==> src/rtl/fp_align_serial.sv <==
// fp_align_serial: orders two packed IEEE-754 operands by magnitude and right-aligns the smaller significand.
// Define FP_ALIGN_STICKY_EN to OR every bit shifted past bit 0 into the sticky bit.
module fp_align_serial #(
    parameter  int EXP_W = 5,
    parameter  int MAN_W = 10,
    parameter  int STEP  = 4,
    localparam int W     = 1 + EXP_W + MAN_W,
    localparam int SW    = MAN_W + 4,
    localparam int CW    = $clog2(MAN_W + 5)
) (
    input  logic             clk,
    input  logic             rst,
    input  logic [W-1:0]     op_a,
    input  logic [W-1:0]     op_b,
    input  logic             in_valid,
    output logic             in_ready,
    output logic             out_valid,
    input  logic             out_ready,
    output logic             swap,
    output logic             res_sign,
    output logic             eff_sub,
    output logic [EXP_W-1:0] res_exp,
    output logic [SW-1:0]    big_man,
    output logic [SW-1:0]    small_man
);
    typedef enum logic [1:0] {IDLE, SHIFT, DONE} state_t;
    state_t           state_q, state_d;
    logic [CW-1:0]    rem_q, rem_d, s, diff_c;
    logic [SW-1:0]    small_q, small_d, big_q, big_d, sh, shifted;
    logic [EXP_W-1:0] exp_q, exp_d, eff_big, eff_small, diff;
    logic             swap_q, swap_d, sign_q, sign_d, sub_q, sub_d, sw;
    logic [W-1:0]     big_op, small_op;

    assign sw        = op_a[W-2:0] < op_b[W-2:0];
    assign big_op    = sw ? op_b : op_a;
    assign small_op  = sw ? op_a : op_b;
    assign eff_big   = big_op[W-2:MAN_W] == '0 ? EXP_W'(1) : big_op[W-2:MAN_W];
    assign eff_small = small_op[W-2:MAN_W] == '0 ? EXP_W'(1) : small_op[W-2:MAN_W];
    assign diff      = eff_big - eff_small;
    assign diff_c    = 32'(diff) > SW ? CW'(SW) : CW'(diff);
    assign s         = rem_q < CW'(STEP) ? rem_q : CW'(STEP);
    assign sh        = small_q >> s;
`ifdef FP_ALIGN_STICKY_EN
    // Bit 0 of the mask covers the old sticky, so it is carried forward too.
    assign shifted   = {sh[SW-1:1], sh[0] | (|(small_q & ~({SW{1'b1}} << s)))};
`else
    assign shifted   = sh;
`endif

    always_comb begin
        state_d = state_q;
        rem_d   = rem_q;
        small_d = small_q;
        big_d   = big_q;
        exp_d   = exp_q;
        swap_d  = swap_q;
        sign_d  = sign_q;
        sub_d   = sub_q;
        if (state_q == IDLE && in_valid) begin
            swap_d  = sw;
            sign_d  = big_op[W-1];
            sub_d   = op_a[W-1] ^ op_b[W-1];
            exp_d   = big_op[W-2:MAN_W];
            big_d   = {|big_op[W-2:MAN_W], big_op[MAN_W-1:0], 3'b000};
            small_d = {|small_op[W-2:MAN_W], small_op[MAN_W-1:0], 3'b000};
            rem_d   = diff_c;
            state_d = diff_c == '0 ? DONE : SHIFT;
        end else if (state_q == SHIFT) begin
            small_d = shifted;
            rem_d   = rem_q - s;
            state_d = rem_q == s ? DONE : SHIFT;
        end else if (state_q == DONE && out_ready) begin
            state_d = IDLE;
        end
    end

    always_ff @(posedge clk or posedge rst) begin
        if (rst) begin
            state_q <= IDLE;
            rem_q   <= '0;
            small_q <= '0;
            big_q   <= '0;
            exp_q   <= '0;
            swap_q  <= 1'b0;
            sign_q  <= 1'b0;
            sub_q   <= 1'b0;
        end else begin
            state_q <= state_d;
            rem_q   <= rem_d;
            small_q <= small_d;
            big_q   <= big_d;
            exp_q   <= exp_d;
            swap_q  <= swap_d;
            sign_q  <= sign_d;
            sub_q   <= sub_d;
        end
    end

    assign in_ready  = state_q == IDLE;
    assign out_valid = state_q == DONE;
    assign swap      = swap_q;
    assign res_sign  = sign_q;
    assign eff_sub   = sub_q;
    assign res_exp   = exp_q;
    assign big_man   = big_q;
    assign small_man = small_q;
endmodule

==> config.mk <==
export PLATFORM = asap7
export DESIGN_NAME = fp_align_serial
export DESIGN_NICKNAME = d
export VERILOG_FILES = /design/src/rtl/fp_align_serial.sv
export SDC_FILE = /design/constraint.sdc
export NUM_CORES = 1
export LEC_CHECK = 0
export ABC_AREA = 1
export ABC_CLOCK_PERIOD_IN_PS = 510
export BUFFER_PORTS_ARGS = -buffer_cell BUFx2_ASAP7_75t_R
export CORE_ASPECT_RATIO = 0.9
export CORE_MARGIN = 3
export CORE_UTILIZATION = 40
export CORNER = TC
export DETAILED_ROUTE_END_ITERATION = 12
export PLACE_DENSITY = 0.69
export SYNTH_ARGS = -nofsm -noshare
export SYNTH_HDL_FRONTEND = slang
export SYNTH_SLANG_ARGS = --single-unit
==> constraint.sdc <==
# times in ps, capacitances in fF
create_clock -name clk -period 510 [get_ports clk]
set_input_delay 51 -clock clk [delete_from_list [all_inputs] [get_ports clk]]
set_output_delay 51 -clock clk [all_outputs]
set_load 1 [all_outputs]
**Word level (Yosys, flattened, before mapping)**

Index checks and enable logic that the tools add are counted.

- Add/subtract/negate cells: 2
- Magnitude comparators: 3
- Equal/unequal tests: 3
- Shifts and indexed selects: 1
- Muxes and demuxes: 15
- Bitwise operators: 1
- Reductions and logical operators: 10

Operator list:

| kind | count |
|---|---|
| 14-bit two-way mux | 2 |
| 16-bit two-way mux | 1 |
| 4-bit two-way mux | 4 |
| 15-bit < comparator | 1 |
| 15-bit two-way mux | 1 |
| 14-bit by 4-bit >> shifter with 14-bit output | 1 |
| 5-bit logical NOT | 2 |
| 2-bit two-way mux | 5 |
| 5-bit two-way mux | 2 |
| 5-bit OR reduction | 2 |
| 5-bit by 4-bit greater-than comparator with 1-bit output (second input constant) | 1 |
| 5-bit subtractor | 1 |
| 4-bit == test | 1 |
| 4-bit logical NOT | 1 |
| 4-bit by 3-bit < comparator with 1-bit output (second input constant) | 1 |
| 4-bit subtractor | 1 |
| 3-bit nonzero test | 1 |
| 2-bit by 1-bit == test with 1-bit output (second input constant) | 1 |
| 2-bit == test (second input constant) | 1 |
| 1-bit logical AND | 2 |
| 2-bit logical NOT | 1 |
| 2-bit nonzero test | 1 |
| 1-bit bitwise XOR | 1 |

- Register bits: 39
- Logic and storage cells: 43

**Logic depth before layout (Yosys ltp)**

Gate-level depths: netlist (run 1).

- Depth after elaboration: 10
- Mapped depth: 19
- Depth with buffers taken out: 18

**Least setup slack after synthesis (run 1)**

Ideal clock, no wire load.

- Path kind: input port to flip-flop
- Start: in op_a[14]
- End: reg rem_q[0]
- Arrival time: 433.7 ps
- Data required time: 488.1 ps
- Setup slack: 54.4 ps
- Stages on the path: 18
- Cells stage by stage: BUFx3 > XOR2x2 > NOR2x1 > NAND2x2 > OAI21x1 > INVx4 > NAND2x2 > BUFx12f > NAND2x2 > NAND2x2 > NOR2x1 > AOI21x1 > NOR2x1 > XOR2x2 > AOI21x1 > AOI21x1 > NAND2x1 > AOI21x1

- Longest elaborated chain between the ends: 8

RTL lines:

| what | RTL line | RTL |
|---|---|---|
| start: declaration | 13 | `input logic [W-1:0] op_a,` |
| 15-bit < comparator | 34 | `assign sw = op_a[W-2:0] < op_b[W-2:0];` |
| 16-bit two-way mux / 15-bit two-way mux (equally long branches) | 35, 36 |  |
| 5-bit logical NOT (on tied branches) | 37, 38 |  |
| 5-bit two-way mux (on tied branches) | 37, 38 |  |
| 5-bit subtractor (*) | 39 | `assign diff = eff_big - eff_small;` |
| 5-bit by 4-bit greater-than comparator with 1-bit output | 40 | `assign diff_c = 32'(diff) > SW ? CW'(SW) : CW'(diff);` |
| 4-bit two-way mux (*) | 40 |  |
| 4-bit two-way mux (*) | 59 | `if (state_q == IDLE && in_valid) begin` |
| end signal: assignment | 89 | `rem_q <= rem_d;` |
| end: declaration | 28 | `logic [CW-1:0] rem_q, rem_d, s, diff_c;` |

Every way passes the cells marked *; elsewhere a longest branch is shown, timed or not.
A chain may end at the register's enable or synchronous reset.

**Worst setup path after layout (run 1)**

- Start: in op_b[12]
- End: reg rem_q[2]

- Longest elaborated chain between the ends: 8

RTL lines:

| what | RTL line | RTL |
|---|---|---|
| start: declaration | 14 | `input logic [W-1:0] op_b,` |
| 15-bit < comparator | 34 |  |
| 16-bit two-way mux / 15-bit two-way mux (equally long branches) | 35, 36 |  |
| 5-bit logical NOT (on tied branches) | 37, 38 |  |
| 5-bit two-way mux (on tied branches) | 37, 38 |  |
| 5-bit subtractor (*) | 39 |  |
| 5-bit by 4-bit greater-than comparator with 1-bit output | 40 |  |
| 4-bit two-way mux (*) | 40 |  |
| 4-bit two-way mux (*) | 59 |  |

Marks and branches as above.

==> qor.yml, run 1 <==
routing:
  ant_nets: 0
  drc_errors: 0
  wirelength_um: 1420
  first_iter_violations: 98
  dr.pass1.iters: 2
  routed_via_density: 6.82
  dr_total_vias: 4702
  wl_per_cell_um: 2.07
pwr:
  swShare_pct: 44.1
  power_mw: 0.692
  p_leak_nw: 44.4
  peakVddDrop_mv: 2.91
  p_switching_mw: 0.305
  power_density_nw_per_um2: 10300
  power_frac_clock_pct: 8.7
  sequentialPowerShare_pct: 27.3
  p_int_mw: 0.387
  comb_power_share_pct: 64.0
sta:
  fin_crit_ps: 444
  fin_skew_ps: 3.53
  slew_violations: 0
  fin_ws_ps: 66.1
  maxSlewHeadroom_pct: 50.5
  fmaxAchievable_mhz: 2250
  finalHoldViolCount: 0
  worst_pin_slew_ps: 158
  setup_viol: 0
  fin_tns_setup_ps: 0
  rsz0062_at_grt: "no"
  period_share_pct: 87.0
synthesis:
  synth_top_area_share_pct: 25.1
  synth.most_common_cell: "INVx1"
  synth_area_leaders: "DFFASRHQNx1, AO21x1, NAND2x1, NOR2x1, AOI21x1"
  synth_warnings: 1
  yosys-top-cells-count: "INVx1, AO21x1, NAND2x1"
  ys_ff_latch: 39
  syn-cell-area_um2: 58.9
  avgSynthCellArea_um2: 0.115
  synth_cell_types: 35
  synthFlopType: "DFFASRHQNx1"
  synth_top_area_cell: "DFFASRHQNx1"
  async_reset_ff_share_pct: 100
  seq_area_frac_synth_pct: 25.1
  synth_cells: 512
cts:
  cts_setup_buffers: 0
  cts_resized: 0
  clk_latency_ps: 57
  hold_buffers: 0
  clk_pin_slew_ps: 25
  cts_made_buffers: 5
  cts.sinks: 39
  clockRootBuffer: "BUFx4"
  cts_tree: "done"
  clockBufferDepth: 2
  cts_htree_levels: 2
critical_path:
  r2r_setup_slack_ps: 150
  cp_max_fo: 10
  end_kind: "flop"
  worst-setup-path-type: "in2reg"
  worst_path_max_delay_cell: "NAND2x2"
  rr_startpoint: "rem_q[0]$_DFFE_PP0P_"
  timing.rr.end: "small_man[8]$_DFFE_PP0P_"
  path_cells: "BUFx2 > XOR2x2 > NOR2x2 > NAND2x2 > OAI21x1 > INVx4 > NAND2x2 > NAND2x1 > NAND2x1 > NAND2x1 > OAI21x1 > AOI21x1 > NOR2x2 > XOR2x1 > NOR3x1 > OAI22x1"
  setup.worst_path.start_class: "input pin"
  critPathMostFrequentCell: "NAND2x1"
  critPathMaxStageDelay_ps: 47
  r2r_cells: 8
  worst_ep_required_time_ps: 547
  cp.arrival_ps: 481
cells_and_area:
  drive_gt1_share_pct: 26.2
  fill_cells: 782
  area.growth.synth_to_final_pct: 13.9
  diodes: 0
  final_area_um2: 67.1
  multiInputGateArea_um2: 37.8
  fin_nets: 642
  register_area_um2: 14.8
floorplanning:
  die_h_um: 17.5
  die_x_um: 18.8
  row_count: 41
  core-area_um2: 141
  start_util_pct: 41.7
  io_pins: 74
  die_area_um2: 329
global_route:
  grt_pass1_vias: 4125
  grt_max_degree: 40
  grt-ovfl-total: 0
  grt_pass1_wl_um: 2180
  grt_use_total_pct: 5.15
placement:
  place_area_um2: 66.2
  numPortBuffers: 70
  gp_congestion: 0.554
  hpwl_um: 1170
  dp_slack_ps: 5.69
run_status:
  outcome: "completed"
hold_path:
  min_path_type: "in2async"
flow_run:
  cap_violations: 0
cell usage in the layout (no fill, tap or decap), types with 6 or more instances in the layout:
cell         Yosys  final
BUFx2           22     71
AND3x1          18     18
OAI21x1         22     22
DFFASRHQNx1     39     39
INVx1           81     81
AOI21x1         32     32
NAND3x1          6      6
XOR2x2          14     14
NAND2x2          6      6
AND2x2           7      7
NAND2x1         61     61
AO21x1          68     68
TIEHIx1          1     39
NOR2x1          47     47
OA21x2          25     25
AO32x1           7      7
XNOR2x2         12     12
BUFx3            6      7
metrics by stage:
stage          cells  util [%]  hold WS, ps
5_1_grt          689      47.5         24.9
3_3_place_gp     681      46.9         58.2
4_1_cts          689      47.5         24.3
2_1_floorplan    552         -         55.9
6_report         689      47.5         24.9
3_5_place_dp     681      46.9         58.9
metal layers:
metal	share of wire, %	routed length [um]	GRT usage (%)
M2	37	533	11.6
M3	43	611	9.04
M4	14	195	2.60
M5	5.8	82	2.09
M6	0	0	0
M7	0	0	0
power groups by stage:
stage                     sequential (mW)  combinational, mW  clock (mW)
after detailed placement            0.192              0.445           0
final                               0.189              0.442      0.0602
after floorplan                     0.181              0.368           0
after global placement              0.191              0.441           0
after global routing                0.192              0.470      0.0645
after CTS                           0.189              0.446      0.0616
sequential cells by signal (all words and copies together) (netlist names):
register	cells
state_q	2
eff_sub	1
res_exp	5
swap	1
res_sign	1
small_man	14
big_man	11
rem_q	4
critical path: cells and delay by family:
family	cells	cell delay, ps
and+or+nand+nor	8	184
AOI/OAI and AO/OA	4	110
xor gates and xnor gates	2	75
buffers and inverters	2	55
kinds of logic (layout without fill, tap and decap cells):
kind of cell           after synthesis  in the layout  share of synthesized area (%)
XOR/XNOR                            27             27                           7.38
other                                2             42                          0.149
flip-flops                          39             39                           25.1
buffers and inverters              113            168                           10.6
AND/OR/NAND/NOR                    155            155                           24.9
AO/OA/AOI/OAI                      176            176                           31.9
area by class of cell:
type / instances / share of cell area [%]
multi-input cells: 358 / 56.3
flip-flops and latches: 39 / 22.0
repair buffers: 77 / 8.52
inverters: 83 / 5.50
well taps: 82 / 3.57
tie cells: 42 / 2.74
clock buffers: 7 / 1.17
clock inverters: 1 / 0.130
worst max-delay path by stage:
stage	start	endpoint	slack, ps	cells after the start
after floorplan	op_a[14]	rem_q[0]$_DFFE_PP0P_	54	18
final	op_b[12]	rem_q[2]$_DFFE_PP0P_	66	16
after detailed placement	op_b[12]	rem_q[2]$_DFFE_PP0P_	6	16
after global routing	op_b[10]	rem_q[2]$_DFFE_PP0P_	48	17
after global placement	op_b[12]	rem_q[0]$_DFFE_PP0P_	17	17
after CTS	op_b[12]	rem_q[2]$_DFFE_PP0P_	69	16
(Power assumes the default switching activity.)
==> inputs of run 2 (changes only) <==
--- a/config.mk
+++ b/config.mk
@@ -6,14 +6,15 @@
 export NUM_CORES = 1
 export LEC_CHECK = 0
 export ABC_AREA = 1
-export ABC_CLOCK_PERIOD_IN_PS = 510
 export BUFFER_PORTS_ARGS = -buffer_cell BUFx2_ASAP7_75t_R
 export CORE_ASPECT_RATIO = 0.9
 export CORE_MARGIN = 3
 export CORE_UTILIZATION = 40
 export CORNER = TC
 export DETAILED_ROUTE_END_ITERATION = 12
+export GPL_ROUTABILITY_DRIVEN = 0
 export PLACE_DENSITY = 0.69
+export RECOVER_POWER = 100
 export SYNTH_ARGS = -nofsm -noshare
 export SYNTH_HDL_FRONTEND = slang
 export SYNTH_SLANG_ARGS = --single-unit
==> qor.yml, run 2 (synthesized netlist as in run 1, its figures left out) <==
hold_path:
  min_from: "op_a[9]"
  min_path_type: "in2reg"  # was in2async
sta:
  period_share_pct: 89.2  # was 87.0%
  fin_tns_setup_ps: 0  # unchanged
  maxSlewHeadroom_pct: 40.9  # was 50.5%
  fin_skew_ps: 3.63  # was 3.53 ps
  worst_pin_slew_ps: 189  # was 158 ps
  rsz0062_at_grt: "no"  # unchanged
  slew_violations: 0  # unchanged
  fin_crit_ps: 455  # was 444 ps
  finalHoldViolCount: 0  # unchanged
  fmaxAchievable_mhz: 2200  # was 2250 MHz
  setup_viol: 0  # unchanged
  fin_ws_ps: 55.3  # was 66.1 ps
floorplanning:
  start_util_pct: 41.7  # unchanged
  die_x_um: 18.8  # unchanged
  die_area_um2: 329  # unchanged
  row_count: 41  # unchanged
  io_pins: 74  # unchanged
  die_h_um: 17.5  # unchanged
  core-area_um2: 141  # unchanged
cells_and_area:
  layout_common_cells: "INVx1, BUFx2, AO21x1"  # unchanged
  area.growth.synth_to_final_pct: 13.7  # was 13.9%
  final_util_pct: 47.4  # was 47.5%
  largest_reg_flops: 14  # unchanged
  fin_nets: 642  # unchanged
  drive_gt1_share_pct: 26.0  # was 26.2%
  layout.cells.most_common: "INVx1"  # unchanged
  fill_cells: 786  # was 782
  diodes: 0  # unchanged
routing:
  wirelength_um: 1420  # about the same
  dr.pass1.iters: 3  # was 2
  first_iter_violations: 100  # was 98
  wl_m3_um: 609  # was 611 um
  routed_via_density: 6.78  # was 6.82
  m4_length_um: 195  # unchanged
  drc_errors: 0  # unchanged
  wl_per_cell_um: 2.06  # was 2.07 um
  dr_total_vias: 4674  # was 4702
  m2_length_um: 529  # was 533 um
  ant_nets: 0  # unchanged
cts:
  cts_setup_buffers: 0  # unchanged
  clockRootBuffer: "BUFx4"  # unchanged
  hold_buffers: 0  # unchanged
  cts.sinks: 39  # unchanged
  clk_pin_slew_ps: 24  # was 25 ps
  clk_latency_ps: 58  # was 57 ps
  clockBufferDepth: 2  # unchanged
  cts_tree: "done"  # unchanged
  cts_htree_levels: 2  # unchanged
  cts_made_buffers: 5  # unchanged
  cts_resized: 0  # unchanged
critical_path:
  setup.worst_path.start_class: "input pin"  # unchanged
  worst_ep_required_time_ps: 548  # was 547 ps
  cp-startpoint: "op_a[12]"  # was op_b[12]
  cp.arrival_ps: 493  # was 481 ps
  cp_max_fo: 11  # was 10
  worst-setup-path-type: "in2reg"  # unchanged
  end_kind: "flop"  # unchanged
  rr_startpoint: "rem_q[0]$_DFFE_PP0P_"  # unchanged
global_route:
  grt_pass1_wl_um: 2180  # unchanged
  grt_use_total_pct: 5.15  # unchanged
  grt_max_degree: 40  # unchanged
  grt_pass1_vias: 4125  # unchanged
  grt-ovfl-total: 0  # unchanged
placement:
  hpwl_um: 1170  # unchanged
  numPortBuffers: 70  # unchanged
  dp_slack_ps: 5.69  # unchanged
run_status:
  outcome: "completed"  # unchanged
pwr:
  peakVddDrop_mv: 2.91  # about the same
  p_leak_nw: 44.2  # was 44.4 nW
  power_density_nw_per_um2: 10300  # about the same
flow_run:
  cap_violations: 0  # unchanged
run 2: metal layers:
metal	up-vias	global-route usage (%)	part of all wire [%]
M3	288	9.04	43
M2	2509	11.6	37
M6	0	0	0
M7	-	0	0
M5	4	2.09	5.9
M4	62	2.60	14
M1	1811	-	-
run 2: path summary, 6_finish.rpt:
| kind | end | slack [ps] | depth (start not counted) |
|---|---|---|---|
| setup / recovery | state_q[0]$_DFFE_PP0P_ | 55 | 19 |
| max in group asynchronous | state_q[0]$_DFFE_PP0P_ | 419 | 3 |
| min in group asynchronous | small_man[3]$_DFFE_PP0P_ | 41 | 3 |
| hold / removal | small_man[12]$_DFFE_PP0P_ | 26 | 3 |
| hold reg to reg | small_man[1]$_DFFE_PP0P_ | 58 | 1 |
| setup reg to reg | small_man[8]$_DFFE_PP0P_ | 149 | 8 |
run 2: power by group:
group / total, mW / switching, mW / internal, mW / leakage (nW)
clock network: 0.0606 / 0.0318 / 0.0288 / 1.07
registers: 0.189 / 0.0343 / 0.155 / 6.81
logic: 0.441 / 0.238 / 0.203 / 36.3
total: 0.691 / 0.304 / 0.387 / 44.2
run 2: cell type report:
class | instances | area [um2] | share of cell area [%]
Timing Repair Buffer | 77 | 5.64 | 8.43
Tap cell | 82 | 2.39 | 3.57
Multi-Input combinational cell | 358 | 37.7 | 56.3
Clock inverter | 1 | 0.0875 | 0.131
Inverter | 83 | 3.69 | 5.51
Sequential cell | 39 | 14.8 | 22.1
Tie cell | 42 | 1.84 | 2.75
Clock buffer | 7 | 0.787 | 1.18
run 2: through the flow:
step | cell area, um2 | cells | total power, mW | hold WS, ps
6_report | 66.9 | 689 | 0.691 | 25.9
5_1_grt | 66.9 | 689 | 0.726 | 24.9
4_1_cts | 67.1 | 689 | 0.697 | 24.3
3_5_place_dp | 66.2 | 681 | 0.637 | 58.9
3_3_place_gp | 66.2 | 681 | 0.632 | 58.2
2_1_floorplan | 60.6 | 552 | 0.549 | 55.9
run 2: critical path: stages:
cell	delay, ps
BUFx2	19
BUFx2	29
XNOR2x2	41
NAND2x1	19
NOR2x1	17
NAND2x1	17
AOI21x1	21
NOR2x1	62
NOR2x1	27
NOR2x1	17
NOR2x1	25
AO21x1	36
INVx1	14
NAND3x1	16
NAND2x1	19
INVx1	12
NAND2x1	15
OAI21x1	13
AOI21x1	17
